$ cat config.mk
export PLATFORM = ihp-sg13g2
export DESIGN_NAME = if_inst_queue
export DESIGN_NICKNAME = d
export VERILOG_FILES = /design/src/rtl/if_inst_queue.sv
export SDC_FILE = /design/constraint.sdc
export NUM_CORES = 1
export LEC_CHECK = 0
export BUFFER_PORTS_ARGS = -buffer_cell sg13g2_buf_2
export CAP_MARGIN = 25
export CORE_MARGIN = 22
export CORE_UTILIZATION = 58
export DETAILED_ROUTE_END_ITERATION = 8
export PLACE_DENSITY = 0.84
export SYNTH_ARGS = -nofsm -noshare
export SYNTH_HDL_FRONTEND = slang
export SYNTH_SLANG_ARGS = --single-unit
$ cat constraint.sdc
create_clock -name clk -period 1.3 [get_ports clk]
set_input_delay 0.26 -clock clk [delete_from_list [all_inputs] [get_ports clk]]
set_output_delay 0.26 -clock clk [all_outputs]
set_load 0.005 [all_outputs]
$ cat src/rtl/if_inst_queue.sv
// Fetch-to-decode instruction queue: buffers fetched {pc, inst} words and
// hands the oldest to the IDU over valid/ready, absorbing decode stalls.
module if_inst_queue #(
  parameter int DEPTH  = 4,
  parameter int PC_W   = 32,
  parameter int INST_W = 32
) (
  input  logic                       clk,
  input  logic                       rst,
  input  logic                       in_valid_i,
  input  logic [PC_W-1:0]            in_pc_i,
  input  logic [INST_W-1:0]          in_inst_i,
  output logic                       stallreq_o,
  input  logic                       flush_i,
  output logic                       out_valid_o,
  output logic [PC_W-1:0]            out_pc_o,
  output logic [INST_W-1:0]          out_inst_o,
  input  logic                       out_ready_i,
  output logic [$clog2(DEPTH+1)-1:0] count_o,
  output logic                       overflow_o
);

  localparam int AW = $clog2(DEPTH);
  localparam int CW = $clog2(DEPTH + 1);

  logic [PC_W-1:0]   pc_mem   [DEPTH];
  logic [INST_W-1:0] inst_mem [DEPTH];

  logic [AW-1:0] wptr, rptr;
  logic [CW-1:0] count;
  logic          overflow;

  logic empty, full, push, pop, wr_en, drop;

  always_comb begin
    empty = (count == '0);
    full  = (count == CW'(DEPTH));
    push  = in_valid_i & ~flush_i;
    pop   = ~empty & out_ready_i & ~flush_i;
    // A full queue still accepts a word in the cycle its head drains.
    wr_en = push & (~full | pop);
    drop  = push & full & ~pop;
  end

  // NOTE: state registers use non-blocking assignments so every flop samples
  // pre-edge values, independent of the order statements execute in.
  always_ff @(posedge clk) begin
    if (rst || flush_i) begin
      wptr     <= '0;
      rptr     <= '0;
      count    <= '0;
      overflow <= 1'b0;
    end else begin
      if (wr_en) wptr <= wptr + AW'(1);
      if (pop)   rptr <= rptr + AW'(1);
      if (wr_en && !pop)      count <= count + CW'(1);
      else if (!wr_en && pop) count <= count - CW'(1);
      if (drop) overflow <= 1'b1;
    end
  end

  // NOTE: the storage array is deliberately left unreset; occupancy alone
  // decides validity, and leaving it out keeps the array as plain flops/RAM.
  always_ff @(posedge clk) begin
    if (wr_en && !rst) begin
      pc_mem[wptr]   <= in_pc_i;
      inst_mem[wptr] <= in_inst_i;
    end
  end

  always_comb begin
    out_valid_o = ~empty;
    out_pc_o    = empty ? '0 : pc_mem[rptr];
    out_inst_o  = empty ? '0 : inst_mem[rptr];
    stallreq_o  = (count >= CW'(DEPTH - 1));
    count_o     = count;
    overflow_o  = overflow;
  end

endmodule
==> results of run 1 <==
## power by group
part	total [mW]	internal (mW)	switching, mW
sequential	12.1	11.9	0.224
clock	7.52	5.07	2.45
combinational	1.40	0.880	0.519
## worst min path at each step
| stage | end | slack [ps] | cells after the start |
|---|---|---|---|
| finish | inst_mem[3][12] | 160 | 2 |
| global route | inst_mem[2][26] | 140 | 2 |
| CTS | inst_mem[3][12] | 150 | 2 |
| detailed placement | overflow_o | 290 | 2 |
| global placement | overflow_o | 270 | 2 |
| floorplan | overflow_o | 270 | 2 |
## what timing repair did
item / 4_1_cts / 5_1_grt
pin swaps: 33 / 12
resized for setup: 46 / 31
setup buffers: 5 / 18
setup endpoints to repair: 65 / 219
## cell usage after synthesis
cell type	count	area, um^2
mux2_1	254	4610
xor2_1	2	29.0
buf_4	3	43.5
mux4_1	64	2440
mux2_2	3	59.9
inv_1	2	10.9
and4_2	1	16.3
nor4_1	2	21.8
a22oi_1	1	10.8
o21ai_1	3	27.2
buf_2	16	145
buf_1	10	72.6
nor2_1	9	65.3
xnor2_1	1	14.5
nand2_1	2	14.5
tiehi	1	7.26
nor2b_2	1	12.7
or3_1	1	12.7
nor2b_1	5	45.4
nor3_1	1	9.07
buf_8	8	189
dfrbpq_1	266	13000
nand3b_1	2	25.4
buf_16	20	907
and4_1	1	14.5
a21oi_2	1	14.5
and3_1	1	12.7
nand3_1	2	18.1
and2_1	65	590
a21o_1	2	25.4
or2_1	1	9.07
nand2b_1	2	18.1
a221oi_1	1	14.5
a21oi_1	3	27.2
## routing by layer
layer | routed length, um | share of wire (%)
Metal5 | 0 | 0
Metal4 | 184 | 0.47
Metal3 | 17000 | 43
Metal2 | 22000 | 56
## layout make-up
cell class | count | area [um^2]
multi-input cells | 431 | 8160
inverters | 2 | 10.9
clock buffers | 50 | 2070
fillers | 1361 | 8970
repair buffers | 255 | 3750
tie cells | 266 | 1930
flip-flops and latches | 266 | 13000
## state kept, by name, summed over array words and instances, names as in the netlist, named ones only
name,flops
count_o,3
inst_mem,128
overflow_o,1
pc_mem,128
rptr,2
wptr,2
## kinds of logic after synthesis
kind of cell	Yosys count	share of synthesized area, %
muxes	321	31.5
DFF	266	57.8
and+or+nand+nor	96	3.92
buffers and inverters	59	6.06
AOI/OAI and AO/OA	11	0.531
xor gates and xnor gates	3	0.193
other	1	0.0322
## critical path: cells and delay by family (launching register included)
family	cells	cell delay, ps
multiplexers	1	240
flip-flops	1	220
buffers and inverters	3	310
AND/OR/NAND/NOR	1	80
==> metrics.csv, run 1 <==
metric,value,unit
first-pass GRT wire length,59100,um
Port Buffer Count,138,
worst-path fanout max,6,
die area,0.0582,mm^2
GRT Overall Usage,8.74,%
H-tree depth,3,
Yosys warnings,1,
Max Root-Sink Buffers,3,
Crit Reg-Reg Endpoint,pc_mem[3][0],
dpl cells,1199,
CTS tree,built,
Util after Layout,76.3,%
drt drc,0,
TNS Setup,-4660,ps
Final ANT Viol Nets,0,
worst endpoint required time,1040,ps
final antenna diode count,0,
Hold Crit Start,in_inst_i[12],
Clock Skew,9.51,ps
Worst-path clk slew,30,ps
pins over their fanout limit,0,
hold buffers post-CTS,0,
Yosys cell types,34,
cell type of the slowest stage on the worst timing path,mux4_1,
core box area,0.0379,mm^2
reg2reg setup slack,10,ps
sequential share of the synthesized area,57.8,%
failing checks,negative setup slack,
share of layout cells above drive strength 1,23.1,%
Synth Register Bits,266,
"Clk Latency, worst-skew pair",310,ps
1st-iter DRT viols,351,
I/O pin total,139,
CTS Sinks,266,
Hold Path Class,primary input to flip-flop,
GR Util Metal2,22.0,%
Mapped Area,0.0226,mm^2
Final Hold Viols,0,
area grow syn2layout,28.4,%
worst-case reg-to-reg path depth,8,
critical path capture point type,output pin,
non-filler instance count after layout,1270,
critical-path cell list,"buf_8, buf_4, mux4_1, and2_1, buf_2",
"commonest cells after routing, fill and taps aside","tiehi, dfrbpq_1, mux2_1",
Post-Synthesis Cells,757,
row count,51,
Initial Util,59.5,%
DIE WIDTH,241,um
TAP cells,0,
average size of a mapped cell,29.8,um^2
period utilisation layout,109,%
Pre-Repair DR Iteration Count,4,
placed inst area,0.0260,mm^2
worst path arrival time,1160,ps
"commonest non-fill, non-tap cell in the layout",tiehi,
final instance area,0.0290,mm^2
WL/cell,30.8,um
P per Cell Area,727,mW/mm^2
CTS buffer count,43,
status,"complete, but fails checks",
aggregate global routing overflow,0,
chip height,241,um
largest net degree at the start of global routing,9,
crit path time final,1420,ps
final HPWL from detailed placement,28500,um
max incr delay on CP,240,ps
MaxCap Viol Count,0,
critical path class,flip-flop to output pin,
global placement routability congestion,0.524,
Via Count,7114,
global-route Metal3 utilization,13.8,%
static leakage,838,nW
RSZ-0062 raised after global routing,true,
clock root cell,buf_8,
final hold slack,164,ps
fin worst setup slack,-117,ps
initial antenna violation count,0,
vias in the first global route,8044,
Setup Slack @ Placement,-74.2,ps
Slew HR,89.8,%
Total Wirelength,39200,um
Worst-Margin Slew,255,ps
Metal4 Track Usage GR,0,%
r2r startpoint,count_o[1],
CP Capture Point,out_inst_o[29],
GRT busiest layer,Metal2,
final total power,21.0,mW
nets,1334,
max frequency,706,MHz
Max IR drop VDD,35.0,mV
DR vias/cell,5.60,
CP startpoint kind,flip-flop,
# setup viols final,64,
Pins Over Slew Limit,0,
Power figures use the tool's default switching activity.
==> run 2, diff against run 1 <==
BUFFER_PORTS_ARGS = -buffer_cell sg13g2_buf_4   (was -buffer_cell sg13g2_buf_2)
PLACE_DENSITY = 0.78   (was 0.84)
==> metrics.csv, run 2 (synthesis results as in run 1) <==
metric,value,unit,change
drt drc,0,,unchanged
critical path capture point type,output pin,,
Clock Skew,4.72,ps,-4.79 ps
reg2reg setup slack,80,ps,+70 ps
DIE WIDTH,241,um,unchanged
aggregate global routing overflow,0,,unchanged
Worst-Margin Slew,256,ps,+1.16 ps
area grow syn2layout,29.4,%,
"commonest cells after routing, fill and taps aside","tiehi, dfrbpq_1, mux2_1",,
placed inst area,0.0264,mm^2,+1.8%
chip height,241,um,unchanged
P per Cell Area,723,mW/mm^2,-0.54%
Worst-path clk slew,30,ps,about the same
Final Hold Viols,0,,unchanged
Metal2 wire length,20900,um,-4.9%
critical path class,flip-flop to output pin,,
WL/cell,29.5,um,-4.4%
# setup viols final,64,,unchanged
r2r startpoint,count_o[0],,
period utilisation layout,110,%,+0.67 points
core box area,0.0379,mm^2,unchanged
failing checks,negative setup slack,,
Final ANT Viol Nets,0,,unchanged
worst-path fanout max,6,,unchanged
Slew HR,89.8,%,about the same
first-pass GRT wire length,57200,um,-3.3%
fin worst setup slack,-125,ps,-8.68 ps
Pre-Repair DR Iteration Count,4,,unchanged
final total power,21.1,mW,+0.23%
"Clk Latency, worst-skew pair",300,ps,about the same
Fillers,1394,,+2.4%
clock root cell,buf_8,,
Max Root-Sink Buffers,3,,unchanged
pins over their fanout limit,0,,unchanged
static leakage,819,nW,-2.3%
final instance area,0.0292,mm^2,+0.78%
die area,0.0582,mm^2,unchanged
Pins Over Slew Limit,0,,unchanged
Via Count,6967,,-2.1%
WL Metal3,16000,um,-5.8%
Hold Crit Endpoint,pc_mem[1][23],,
hold-critical path depth,2,,unchanged
H-tree depth,3,,unchanged
max frequency,702,MHz,-0.61%
CP startpoint kind,flip-flop,,
Total Wirelength,37200,um,-5.0%
Port Buffer Count,138,,unchanged
GRT Overall Usage,8.46,%,-0.29 points
worst endpoint required time,1040,ps,about the same
Crit Reg-Reg Endpoint,pc_mem[3][12],,
largest net degree at the start of global routing,9,,unchanged
Initial Util,59.5,%,unchanged
final antenna diode count,0,,unchanged
nets,1326,,-0.60%
Hold Path Class,primary input to flip-flop,,
CTS Sinks,266,,unchanged
MaxCap Viol Count,0,,unchanged
RSZ-0062 raised after global routing,true,,
worst path arrival time,1170,ps,about the same
1st-iter DRT viols,249,,-29%
Max IR drop VDD,47.0,mV,+34%
initial antenna violation count,0,,unchanged
dpl cells,1200,,+0.083%
DR vias/cell,5.52,,-1.4%
Metal4 routed WL,290,um,+58%
worst-case reg-to-reg path depth,7,,-1
status,"complete, but fails checks",,
CTS buffer count,43,,unchanged
crit path time final,1430,ps,+8.68 ps
Hold Crit Start,in_pc_i[23],,
TAP cells,0,,unchanged
"commonest non-fill, non-tap cell in the layout",tiehi,,
vias in the first global route,7936,,-1.3%
global placement routability congestion,0.525,,+0.23%
share of layout cells above drive strength 1,22.6,%,-0.57 points
non-filler instance count after layout,1262,,-0.63%
final HPWL from detailed placement,28100,um,-1.3%
row count,51,,unchanged
I/O pin total,139,,unchanged
CTS tree,built,,
==> run 2: metrics by stage <==
step / hold WS [ps] / worst slack [ps] / utilization [%] / setup TNS (ps)
CTS: 132 / -171 / 76.3 / -7920
global route: 119 / -210 / 76.9 / -10970
detailed placement: 284 / 1.42 / 69.7 / 0
finish: 159 / -125 / 76.9 / -5750
floorplan: 269 / 129 / - / 0
global placement: 276 / 20.1 / 69.7 / 0
==> run 2: worst max-delay path: stages (launching register included) <==
cell and delay, ps:
dfrbpq_2 240, buf_8 120, buf_8 100, mux4_1 230
and2_1 90, buf_4 70
==> run 2: where the power goes <==
part / switching (mW) / internal (mW) / total, mW
sequential: 0.221 / 11.9 / 12.1
clock: 2.45 / 5.07 / 7.52
combinational: 0.491 / 0.953 / 1.44
==> run 2: metal layers <==
| metal | GRT usage [%] | share of wire, % |
|---|---|---|
| Metal2 | 21.0 | 56 |
| Metal5 | 0 | 0 |
| Metal4 | 0.112 | 0.78 |
| Metal3 | 13.5 | 43 |
==> run 2: area by class of cell <==
class | count | area [um^2] | area share, %
tie cells | 266 | 1930 | 6.61
multi-input cells | 431 | 8160 | 28.0
repair buffers | 247 | 3980 | 13.6
inverters | 2 | 10.9 | 0.0373
clock buffers | 50 | 2070 | 7.10
flip-flops and latches | 266 | 13000 | 44.7
==> run 2: how the worst max path moves through the flow <==
| stage | start | end | slack (ps) | cells after the start |
|---|---|---|---|---|
| finish | flip-flop | out_inst_o[1] | -130 | 5 |
| global route | flip-flop | out_inst_o[2] | -210 | 5 |
| CTS | flip-flop | out_inst_o[2] | -170 | 5 |
| detailed placement | flush_i | inst_mem[0][27] | 1 | 7 |
| global placement | flush_i | pc_mem[3][31] | 20 | 7 |
| floorplan | out_ready_i | inst_mem[3][0] | 130 | 7 |
==> run 2: timing repair <==
item / CTS / global route
pin swaps: 17 / 9
endpoints found under the setup margin: 65 / 174
setup buffers: 6 / 6
hold buffers: 0 / 0
resized for setup: 39 / 28
==> run 3, diff against run 2 <==
ABC_AREA = 1   (was not set)
CORE_UTILIZATION = 59   (was 58)
==> metrics.csv, run 3 <==
metric,value,unit,change
status,"complete, but fails checks",,
failing checks,negative setup slack,,
1st-iter DRT viols,869,,+250%
Clock Skew,5.68,ps,+0.957 ps
final instance area,0.0343,mm^2,+17%
Total Wirelength,55000,um,+48%
"Clk Latency, worst-skew pair",310,ps,about the same
reg2reg setup slack,-20,ps,-100 ps
RSZ-0062 raised after global routing,true,,
final HPWL from detailed placement,35200,um,+25%
Post-synth top flop,dfrbpq_1,,
pins over their fanout limit,0,,unchanged
dpl cells,1965,,+64%
CP startpoint kind,flip-flop,,
clock root cell,buf_8,,
critical-path cell list,"inv_4, buf_16, buf_16, buf_16, nand2b_1, nand3_1, a21oi_2, buf_8",,
core box area,0.0406,mm^2,+7.0%
row count,53,,+3.9%
Post-Synthesis Cells,1461,,+93%
Pre-Repair DR Iteration Count,5,,+1
DIE WIDTH,247,um,+2.3%
critical path capture point type,output pin,,
final hold slack,193,ps,+34.3 ps
hold buffers post-CTS,0,,unchanged
Initial Util,59.8,%,+0.29 points
non-filler instance count after layout,2038,,+61%
chip height,247,um,+2.3%
CTS buffer count,43,,unchanged
die area,0.0609,mm^2,+4.6%
final total power,22.3,mW,+5.9%
Mapped Area,0.0242,mm^2,+7.5%
max frequency,668,MHz,-4.7%
CTS tree,built,,
Slew HR,90.9,%,+1.1 points
most numerous cell in the Yosys netlist,o21ai_1,,
Post-synth top cells,"o21ai_1, dfrbpq_1, nand2_1",,
most frequent CP cell,buf_16,,
aggregate global routing overflow,0,,unchanged
"commonest non-fill, non-tap cell in the layout",o21ai_1,,
static leakage,766,nW,-6.4%
TNS Setup,-7060,ps,-1310 ps
cell type of the slowest stage on the worst timing path,dfrbpq_2,,
global placement routability congestion,0.529,,+0.70%
Final ANT Viol Nets,0,,unchanged
WL/cell,27.0,um,-8.4%
I/O pin total,139,,unchanged
Setup Slack @ Placement,-20.8,ps,-22.2 ps
share of layout cells above drive strength 1,28.7,%,+6.1 points
Util after Layout,84.4,%,+7.5 points
period utilisation layout,115,%,+5.4 points
GRT Overall Usage,10.2,%,+1.7 points
initial antenna violation count,0,,unchanged
max incr delay on CP,210,ps,-30 ps
worst-path fanout max,8,,+2
"commonest cells after routing, fill and taps aside","o21ai_1, tiehi, dfrbpq_1",,
placed inst area,0.0288,mm^2,+8.9%
CP Buf/Inv Count,5,,+2
nets,2102,,+59%
FF/Latch Area,0.0130,mm^2,about the same
first-pass GRT wire length,75400,um,+32%
Via Count,12000,,+72%
fin worst setup slack,-196,ps,-70.7 ps
Synth area leader,dfrbpq_1,,
CTS Sinks,266,,unchanged
Yosys warnings,1,,unchanged
average size of a mapped cell,16.6,um^2,-44%
worst endpoint required time,1040,ps,about the same
Worst-Margin Slew,229,ps,-26.5 ps
critical path class,flip-flop to output pin,,
sequential share of the synthesized area,53.7,%,-4.0 points
Final Hold Viols,0,,unchanged
area grow syn2layout,41.3,%,
vias in the first global route,11500,,+44%
drt drc,0,,unchanged
P per Cell Area,652,mW/mm^2,-9.8%
Port Buffer Count,138,,unchanged
H-tree depth,3,,unchanged
Yosys cell types,21,,-38%
Synth Register Bits,266,,unchanged
worst path arrival time,1240,ps,+70 ps
Max IR drop VDD,14.2,mV,-70%
final antenna diode count,0,,unchanged
largest net degree at the start of global routing,9,,unchanged
critical path's top delay family,buffers and inverters,,
DR vias/cell,5.89,,+6.7%
Worst-path clk slew,30,ps,about the same
Pins Over Slew Limit,0,,unchanged
top cell type's share of synthesized area,53.7,%,-4.0 points
Max Root-Sink Buffers,3,,unchanged
crit path time final,1500,ps,+70.7 ps
area of the multi-input gates,0.00902,mm^2,+11%
TAP cells,0,,unchanged
# setup viols final,66,,+3.1%
Hold Path Class,primary input to flip-flop,,
Synth area leaders,"dfrbpq_1, o21ai_1, nand2_2",,
MaxCap Viol Count,0,,unchanged
Fillers,1274,,-8.6%
[run 3: timing repair]
| action | CTS | global route |
|---|---|---|
| pin swaps | 51 | 61 |
| endpoints found under the setup margin | 64 | 193 |
| resized for setup | 163 | 204 |
| setup buffers | 7 | 18 |
[run 3: area by class of cell]
cell class                      instances  area share (%)
Timing Repair Buffer                  368            21.6
Tie cell                              266            5.63
Clock buffer                           50            6.05
Multi-Input combinational cell        947            26.3
Sequential cell                       266            38.0
Inverter                              141            2.33
[run 3: worst paths after layout]
| kind | startpoint | cells after the start | endpoint |
|---|---|---|---|
| worst min register to register | inst_mem[0][19] | 2 | inst_mem[0][19] |
| worst max-delay path | flip-flop | 8 | out_inst_o[30] |
| worst max register to register | count_o[0] | 11 | pc_mem[0][13] |
| worst min-delay path | in_pc_i[30] | 3 | pc_mem[0][30] |
[run 3: worst register-to-register path, delay by kind of cell (launching register included)]
| family | cells | stage delay (ps) |
|---|---|---|
| buf+inv | 5 | 460 |
| simple gates | 5 | 410 |
| flops | 1 | 180 |
| compound gates | 1 | 120 |
[run 3: routing by layer]
metal / track usage (%) / wire (um) / vias up
Metal3: 15.3 / 21100 / 465
Metal1: - / - / 5890
Metal2: 26.6 / 31500 / 5637
Metal4: 0 / 2440 / 9
Metal5: 0 / 16 / -
[run 3: report_power, final]
group	internal, mW	switching (mW)
combinational	0.953	1.00
sequential	12.4	0.396
clock	5.07	2.52
[run 3: cells by family (layout without fill, tap and decap cells)]
logic type | after synthesis | in the layout | synth area share [%]
AND/OR/NAND/NOR | 491 | 491 | 18.0
AO/OA/AOI/OAI | 455 | 455 | 17.0
buffers and inverters | 247 | 559 | 11.1
flip-flops | 266 | 266 | 53.7
other | 1 | 266 | 0.0299
XOR/XNOR | 1 | 1 | 0.0599
